[src/rtl/frame_ram_writer_pkg.sv]
// Shared types and constants for the frame RAM capture path.
// Depth and sample width match the frame RAM read by the FFT side.
package frame_ram_writer_pkg;

  localparam int FRAME_DEPTH = 1024;
  localparam int SAMPLE_W    = 32;

  typedef enum logic [1:0] {
    ST_IDLE,
    ST_CAPTURE,
    ST_DONE
  } wr_state_t;

  // A zero or oversize request means a full frame.
  function automatic int unsigned eff_len(
    input int unsigned len,
    input int unsigned depth
  );
    return (len == 0 || len > depth) ? depth : len;
  endfunction

endpackage

[src/rtl/frame_ram_writer_if.sv]
// Valid/ready sample stream feeding the frame RAM writer.
// The master produces samples, the slave (writer) accepts them.
interface frame_ram_writer_if #(
  parameter int DATA_W = 32
);

  logic              s_valid;
  logic [DATA_W-1:0] s_data;
  logic              s_ready;

  modport master (
    output s_valid,
    output s_data,
    input  s_ready
  );

  modport slave (
    input  s_valid,
    input  s_data,
    output s_ready
  );

endinterface

[src/rtl/frame_ram_writer_sample_decimator.sv]
// Keeps one of every DECIM accepted samples.
// The keep strobe fires on the DECIM-th accept of each group.
module sample_decimator #(
  parameter int DECIM = 1
) (
  input  logic clk,
  input  logic rst,
  input  logic i_clr,
  input  logic i_accept,
  output logic o_keep
);

  localparam int CW = (DECIM > 1) ? $clog2(DECIM) : 1;
  localparam logic [CW-1:0] LAST = CW'(DECIM - 1);
  localparam logic [CW-1:0] ONE  = CW'(1);

  logic [CW-1:0] r_cnt;

  assign o_keep = i_accept && (r_cnt == LAST);

  always_ff @(posedge clk) begin
    if (rst || i_clr) begin
      r_cnt <= '0;
    end else if (i_accept) begin
      r_cnt <= o_keep ? '0 : r_cnt + ONE;
    end
  end

endmodule

[src/rtl/frame_ram_writer.sv]
// Captures a stream of filter samples into the frame RAM,
// writing len words from address 0 and pulsing done.
module frame_ram_writer
  import frame_ram_writer_pkg::*;
#(
  parameter int DATA_W = SAMPLE_W,
  parameter int ADDR_W = $clog2(FRAME_DEPTH),
  parameter int DECIM  = 1,
  parameter int CNT_W  = 16
) (
  input  logic              clk,
  input  logic              rst,
  input  logic              start,
  input  logic [ADDR_W:0]   len,
  frame_ram_writer_if.slave s,
  output logic              ram_we,
  output logic [ADDR_W-1:0] ram_addr,
  output logic [DATA_W-1:0] ram_din,
  output logic              busy,
  output logic              done,
  output logic [ADDR_W:0]   words_written,
  output logic [CNT_W-1:0]  frame_count
);

  localparam int unsigned DEPTH = 2 ** ADDR_W;
  localparam logic [ADDR_W:0] ONE = (ADDR_W + 1)'(1);
  localparam logic [CNT_W-1:0] FC_ONE = CNT_W'(1);

  wr_state_t         r_state;
  logic [ADDR_W:0]   r_len_eff;
  logic [ADDR_W:0]   r_wr_ptr;
  logic              r_ram_we;
  logic [ADDR_W-1:0] r_ram_addr;
  logic [DATA_W-1:0] r_ram_din;
  logic              r_done;
  logic [CNT_W-1:0]  r_frame_cnt;

  logic            w_accept;
  logic            w_keep;
  logic            w_start;
  logic [ADDR_W:0] w_ptr_nxt;

  assign s.s_ready = (r_state == ST_CAPTURE);
  assign w_accept  = s.s_valid && s.s_ready;
  assign w_start   = start && (r_state == ST_IDLE);
  assign w_ptr_nxt = r_wr_ptr + ONE;

  sample_decimator #(
    .DECIM(DECIM)
  ) u_dec (
    .clk     (clk),
    .rst     (rst),
    .i_clr   (w_start),
    .i_accept(w_accept),
    .o_keep  (w_keep)
  );

  always_ff @(posedge clk) begin
    if (rst) begin
      r_state     <= ST_IDLE;
      r_len_eff   <= '0;
      r_wr_ptr    <= '0;
      r_ram_we    <= 1'b0;
      r_ram_addr  <= '0;
      r_ram_din   <= '0;
      r_done      <= 1'b0;
      r_frame_cnt <= '0;
    end else begin
      r_ram_we <= 1'b0;
      r_done   <= 1'b0;
      unique case (1'b1)
        (r_state == ST_IDLE): begin
          if (start) begin
            r_len_eff <= (ADDR_W + 1)'(
              eff_len(32'(len), DEPTH));
            r_wr_ptr  <= '0;
            r_state   <= ST_CAPTURE;
          end
        end
        (r_state == ST_CAPTURE): begin
          if (w_keep) begin
            r_ram_we   <= 1'b1;
            r_ram_addr <= r_wr_ptr[ADDR_W-1:0];
            r_ram_din  <= s.s_data;
            r_wr_ptr   <= w_ptr_nxt;
            // Leave before the next edge so no extra sample is accepted.
            if (w_ptr_nxt == r_len_eff) begin
              r_state <= ST_DONE;
            end
          end
        end
        (r_state == ST_DONE): begin
          r_done      <= 1'b1;
          r_frame_cnt <= r_frame_cnt + FC_ONE;
          r_state     <= ST_IDLE;
        end
        default: r_state <= ST_IDLE;
      endcase
    end
  end

  assign ram_we        = r_ram_we;
  assign ram_addr      = r_ram_addr;
  assign ram_din       = r_ram_din;
  assign busy          = (r_state != ST_IDLE);
  assign done          = r_done;
  assign words_written = r_wr_ptr;
  assign frame_count   = r_frame_cnt;

endmodule

[src/flat_wrapper.sv]
// flat-port wrapper written by rule: the top's interface ports become plain ports
module frame_ram_writer_flat import frame_ram_writer_pkg::*;
#(
  parameter int DATA_W = SAMPLE_W,
  parameter int ADDR_W = $clog2(FRAME_DEPTH),
  parameter int DECIM  = 1,
  parameter int CNT_W  = 16
)
  (clk, rst, start, len, ram_we, ram_addr, ram_din, busy, done, words_written, frame_count, s_s_valid, s_s_data, s_s_ready);
  frame_ram_writer_if #(.DATA_W(DATA_W)) s_i ();
  input  logic clk;
  input  logic rst;
  input  logic start;
  input  logic [ADDR_W:0] len;
  output logic ram_we;
  output logic [ADDR_W-1:0] ram_addr;
  output logic [DATA_W-1:0] ram_din;
  output logic busy;
  output logic done;
  output logic [ADDR_W:0] words_written;
  output logic [CNT_W-1:0] frame_count;
  input wire logic [$bits(s_i.s_valid)-1:0] s_s_valid;
  input wire logic [$bits(s_i.s_data)-1:0] s_s_data;
  output wire logic [$bits(s_i.s_ready)-1:0] s_s_ready;
  assign s_i.s_valid = s_s_valid;
  assign s_i.s_data = s_s_data;
  assign s_s_ready = s_i.s_ready;
  frame_ram_writer #(.DATA_W(DATA_W), .ADDR_W(ADDR_W), .DECIM(DECIM), .CNT_W(CNT_W)) u_core (.clk(clk), .rst(rst), .start(start), .len(len), .s(s_i), .ram_we(ram_we), .ram_addr(ram_addr), .ram_din(ram_din), .busy(busy), .done(done), .words_written(words_written), .frame_count(frame_count));
endmodule
[config.mk]
export PLATFORM = asap7
export DESIGN_NAME = frame_ram_writer_flat
export DESIGN_NICKNAME = d
export VERILOG_FILES = /design/src/rtl/frame_ram_writer_pkg.sv /design/src/rtl/frame_ram_writer_if.sv /design/src/rtl/frame_ram_writer_sample_decimator.sv /design/src/rtl/frame_ram_writer.sv /design/src/flat_wrapper.sv
export SDC_FILE = /design/constraint.sdc
export NUM_CORES = 1
export LEC_CHECK = 0
export BUFFER_PORTS_ARGS = -buffer_cell BUFx2_ASAP7_75t_R
export CAP_MARGIN = 10
export CORE_MARGIN = 1
export CORE_UTILIZATION = 54
export CORNER = BC
export DETAILED_ROUTE_END_ITERATION = 6
export PLACE_DENSITY = 0.83
export SLEW_MARGIN = 20
export SYNTH_ARGS = -nofsm -noshare
export SYNTH_HDL_FRONTEND = slang
export SYNTH_SLANG_ARGS = --single-unit
[constraint.sdc]
# times in ps, capacitances in fF
create_clock -name clk -period 280 [get_ports clk]
set_clock_uncertainty 5 [all_clocks]
set_input_delay 70 -clock clk [delete_from_list [all_inputs] [get_ports clk]]
set_output_delay 70 -clock clk [all_outputs]
set_load 1 [all_outputs]
==> reports/qor.txt, run 1 <==
Outcome: finished, final reports clean
Synth Register Bits: 85
Final hold vios: 0
Reg area: 24.8 sq um
Crit path arrival time: 155 ps
Distinct cell type count after synthesis: 37
Final setup TNS: 0 ps
Cell area after layout: 69.1 sq um
CTS root buf: BUFx2
Final #Nets: 604
Pwr dens: 13,500 mW/mm^2
Reg-to-reg setup timing slack: 59 ps
Antenna Cells: 0
Most common cell after layout, fill and taps aside: BUFx2
Largest fanout on the critical path: 10
Post-synthesis async set-or-reset flop share: 0%
Share of post-route cells with drive strength above 1: 50.2%
Routed Antenna Nets: 0
Kind of critical path: flop to output pin
Clk sinks: 85
Vias after detailed routing: 4,220
Hold Buf Count CTS: 0
First drt pass iteration count: 4
Reg2reg end: u_core.r_state[1]$_SDFFE_PP0P_
Layout filler cell count: 561
Clock slew at reported path FFs: 31 ps
Critical-path cell list: AND2x2, BUFx2
Crit path buf inv count: 1
Total GRT Usage: 8.91%
Die Wd: 12.4 um
Clock Power Share: 34.0%
Largest net degree at the start of global routing: 46
Cell family with most CP delay: flip-flops
Core area: 106 sq um
Worst setup SP type: flop
Period utilization: 82.0%
Max VDD drop: 6290 uV
Die Y: 12.4 um
Drt drc: 0
Overall routed net length: 1110 um
Critical path's slowest cell: DFFHQNx1
Port bufs: 119
Net Switching: 231 uW
I/O pin total: 120
Total setup buffers inserted after CTS: 0
Netlist Area Pre-Place: 58.0 sq um
Final Max Slew Viols: 0
Worst-Margin Slew: 113 ps
P_leak: 0.0462 uW
Row count: 38
Tot Pwr: 931 uW
Drt initial violations: 127
Worst hold-check path type: primary input to flop
WP data required: 205 ps
# Max-Cap Violations: 0
DIE AREA: 153 sq um
Min Tclk post-route: 230 ps
Worst skew pair latency: 48 ps
TritonCTS clock tree: built
Layout area overhead: 19.3%
Commonest non-fill, non-tap cells in the layout: BUFx2 (129), INVx1 (85), DFFHQNx1 (85)
Net Count, Synth: 493
Multi-input logic area: 26.6 sq um
Hold_ws: 27.6 ps
# H-tree levels: 3
Gp weighted congestion: 0.548
Syn_area_per_cell: 0.130 sq um
Fmax: 4360 MHz
Syn. warnings: 1
Largest stage delay on the critical path: 62 ps
Ys flop type: DFFHQNx1
Grt total ovfl: 0
Global-route wire length before repair: 1770 um
Critical path depth: 2
CTS resizes: 0
RSZ-0062 raised after global routing: no
Seq pwr share: 52.3%
Slew headroom: 64.6%
Post-detail-place hpwl: 856 um
Routed length per instance: 1.74 um
Worst r2r path cells: 5
Internal power: 699 uW
Logic gate share of total power: 13.7%
Sequential area share after synthesis: 42.8%
CP startpoint: u_core.r_state[1]$_SDFFE_PP0P_
Final Core Density: 65.3%
Switch share: 24.9%
Critical Path End Type: output pin
Cells after Synth: 446
Cts bufs inserted: 9
CP endpoint: s_s_ready
Starting density of the core: 54.8%
Bufs on Longest Clock Path: 2
RR Startpoint: u_core.words_written[3]$_SDFFE_PP0P_
Post-DR vias/cell: 6.61
Placed cell area: 67.2 sq um
Number of global-route vias before repair: 4,054
Endpoints failing setup: 0
[stage by stage]
step,setup slack (ps),std cells
finish,50.4,638
global route,43.4,638
CTS,49.4,638
detailed placement,54.3,622
global placement,55.5,622
floorplan,66.9,446
[final cells by class]
class	instances	share of cell area, %
Tap cell	76	3.21
Multi-Input combinational cell	244	38.5
Sequential cell	85	35.8
Timing Repair Buffer	131	14.2
Clock buffer	12	2.32
Inverter	86	5.46
Clock inverter	4	0.422
[worst min path at each step]
stage,start,to,slack [ps],cells after the start
6_report,len[9],u_core.r_len_eff[9]$_SDFFE_PP0P_,28,2
5_1_grt,len[9],u_core.r_len_eff[9]$_SDFFE_PP0P_,23,2
4_1_cts,len[9],u_core.r_len_eff[9]$_SDFFE_PP0P_,26,2
3_5_place_dp,u_core.ram_addr[0]$_SDFFE_PP0P_,u_core.ram_addr[0]$_SDFFE_PP0P_,36,1
3_3_place_gp,u_core.ram_addr[0]$_SDFFE_PP0P_,u_core.ram_addr[0]$_SDFFE_PP0P_,36,1
2_1_floorplan,u_core.ram_addr[0]$_SDFFE_PP0P_,u_core.ram_addr[0]$_SDFFE_PP0P_,34,1
[routing by layer]
metal / vias to the layer above / part of all wire (%) / routed length (um) / global-route usage [%]
M3: 280 / 46 / 516 / 17.2
M7: - / 0 / 0 / 0
M2: 2165 / 36 / 401 / 19.0
M6: 0 / 0 / 0 / 0
M5: 0 / 7.6 / 84 / 4.52
M1: 1682 / - / - / -
M4: 93 / 9.8 / 109 / 3.20
[state kept, by name, indices dropped and copies added (netlist names)]
signal / cells
u_core.frame_count: 16
u_core.ram_we: 1
u_core.r_state: 2
u_core.u_dec.r_cnt: 1
u_core.r_len_eff: 11
u_core.words_written: 11
u_core.ram_addr: 10
u_core.ram_din: 32
u_core.done: 1
[cell families (layout without fill, tap and decap cells)]
kind of cell	count (synthesis)	after routing	share of synthesized area, %
AOI/OAI and AO/OA	84	84	16.8
xor gates and xnor gates	28	28	7.80
buffers and inverters	117	233	11.3
DFF	85	85	42.8
and+or+nand+nor	132	132	21.4
[power groups by stage]
stage / combinational, uW / clock, uW / sequential, uW
2_1_floorplan: 90.0 / 0 / 504
3_3_place_gp: 126 / 0 / 505
3_5_place_dp: 128 / 0 / 505
4_1_cts: 128 / 319 / 487
5_1_grt: 134 / 332 / 488
6_report: 128 / 316 / 487
[cell usage after synthesis (9+ instances only)]
cell	number	share of area (%)
DFFHQNx1	85	43
INVx1	85	6.4
OA211x2	42	8.5
OR2x2	36	5.4
BUFx2	22	2.8
XNOR2x2	22	6.1
NAND2x1	19	2.9
AND3x1	15	2.3
AND2x2	14	2.1
OR3x1	11	1.7
AO32x1	10	2.0
AO21x1	9	1.4
OR4x1	9	1.6
Note: power is estimated with default switching activity, not from simulation.
==> run 2, diff against run 1 <==
Clock period 280 ps to 214 ps, I/O delays scaled along.
==> run 2 against run 1 <==
- non-clock buffer count grew 29
- design area grew 5.1%
- worst hold slack lost 18 ps
- cell count grew 4.5%
- critical path type is now flop to flop
==> reports/qor.txt, run 2 (same netlist as run 1, synthesis figures left out) <==
Outcome: finished, final reports clean
Largest net degree at the start of global routing: 29
RSZ-0062 raised after global routing: yes
Crit path arrival time: 247 ps
Worst-Margin Slew: 54.7 ps
Clk sinks: 85
Worst hold-check path type: primary input to flop
Crit path buf inv count: 1
Clock slew at reported path FFs: 32 ps
Most common cell after layout, fill and taps aside: BUFx2
WP data required: 248 ps
Max VDD drop: 8580 uV
Clock Power Share: 37.5%
Worst skew pair latency: 50 ps
Overall routed net length: 1210 um
Switch share: 23.6%
Cell family with most CP delay: simple AND/OR/NAND/NOR gates
Antenna Cells: 0
Critical path depth: 6
Drt drc: 0
Critical path's slowest cell: DFFHQNx1
Slew headroom: 82.9%
Commonest non-fill, non-tap cells in the layout: BUFx2 (127), INVx1 (85), DFFHQNx1 (84)
Total GRT Usage: 9.44%
Vias after detailed routing: 4,415
Critical Path End Type: flop
Logic gate share of total power: 13.6%
Kind of critical path: flop to flop
Die Wd: 12.4 um
Net Switching: 308 uW
Number of global-route vias before repair: 4,191
# H-tree levels: 3
Share of post-route cells with drive strength above 1: 53.0%
Hold path cells: 2
Post-DR vias/cell: 6.62
Die Y: 12.4 um
Post-detail-place hpwl: 904 um
Largest stage delay on the critical path: 50 ps
Layout filler cell count: 537
Fmax: 4700 MHz
Final hold vios: 0
Routed length per instance: 1.81 um
CTS root buf: BUFx2
Endpoints failing setup: 0
TritonCTS clock tree: built
Worst r2r path cells: 6
Core area: 106 sq um
I/O pin total: 120
Grt total ovfl: 0
Crit-path most repeated cell: OR3x2
Seq pwr share: 48.9%
Drt initial violations: 102
Worst Setup Slack, final: 1.45 ps
DIE AREA: 153 sq um
Hold Buf Count CTS: 0
Pwr dens: 17,900 mW/mm^2
Largest fanout on the critical path: 4
M4 global-route usage: 3.60%
# Max-Cap Violations: 0
M3 Use GR: 18.7%
Layout area overhead: 25.4%
Internal power: 996 uW
Pre-CTS worst setup slack: 4.17 ps
Cts bufs inserted: 9
Period utilization: 99.3%
Grt M2 use: 19.9%
P_leak: 0.0515 uW
Row count: 38
Worst setup SP type: flop
Max reg flops: 32
Final Max Slew Viols: 0
Grt peak-use layer: M2
Final #Nets: 633
Min Tclk post-route: 213 ps
Routed Antenna Nets: 0
Global-route wire length before repair: 1870 um
Starting density of the core: 54.8%
Port bufs: 119
First drt pass iteration count: 4
Hold_ws: 9.95 ps
Critical-path cell list: BUFx3, OR3x2, OR3x2, OAI22x1, AND5x2, AND4x2
Bufs on Longest Clock Path: 2
Gp weighted congestion: 0.582
-- run 2: cell count changes in the layout (fill, tap and decap cells not counted) --
cell | previous run | this run
BUFx3 | 10 | 33
NAND2x2 | 1 | 2
AND2x4 | 0 | 1
NAND2x1 | 19 | 18
AND2x2 | 14 | 13
BUFx6f | 2 | 9
INVx3 | 4 | 2
BUFx24 | 2 | 3
DFFHQNx1 | 85 | 84
BUFx4f | 0 | 2
BUFx2 | 129 | 127
DFFHQNx2 | 0 | 1
-- run 2: final timing paths --
kind | start | to | slack [ps]
setup / recovery | u_core.words_written[4]$_SDFFE_PP0P_ | u_core.r_state[1]$_SDFFE_PP0P_ | 1
hold / removal | len[8] | u_core.r_len_eff[8]$_SDFFE_PP0P_ | 10
hold reg to reg | u_core.ram_addr[0]$_SDFFE_PP0P_ | u_core.ram_addr[0]$_SDFFE_PP0P_ | 38
setup reg to reg | u_core.words_written[4]$_SDFFE_PP0P_ | u_core.r_state[1]$_SDFFE_PP0P_ | 1
-- run 2: cell type report --
class                           instances  area (sq um)  share of cell area (%)
Sequential cell                        85          24.8                    34.1
Inverter                               86          3.78                    5.20
Clock buffer                           14          2.20                    3.03
Timing Repair Buffer                  160          12.8                    17.6
Clock inverter                          2         0.146                   0.201
Tap cell                               76          2.22                    3.05
Multi-Input combinational cell        244          26.7                    36.8
-- run 2: stage by stage --
stage          instances  instance area [sq um]  TNS (ps)  util, %  total power (uW)
2_1_floorplan        446                   58.0         0        -               777
3_3_place_gp         643                   69.1         0     65.3               830
3_5_place_dp         643                   69.1         0     65.3               831
4_1_cts              660                   71.6         0     67.7              1300
5_1_grt              667                   72.7     -7.31     68.7              1330
6_report             667                   72.7         0     68.7              1300
-- run 2: per-layer routing --
layer  vias up  wire, um
M4         101       121
M3         304       573
M1        1740         -
M7           -         0
M6           0         0
M2        2270       427
M5           0        85
-- run 2: power by group through the flow --
stage	Clock [uW]	Sequential (uW)	Combinational (uW)
2_1_floorplan	0	659	118
3_3_place_gp	0	661	169
3_5_place_dp	0	661	171
4_1_cts	490	638	172
5_1_grt	509	639	186
6_report	489	638	177
-- run 2: timing repair --
| item | 4_1_cts | 5_1_grt |
|---|---|---|
| resized for setup | 2 | 8 |
| endpoints found under the hold margin | 0 | 0 |
| endpoints found under the setup margin | 2 | 3 |
| pin swaps | 0 | 5 |
| setup buffers | 1 | 7 |
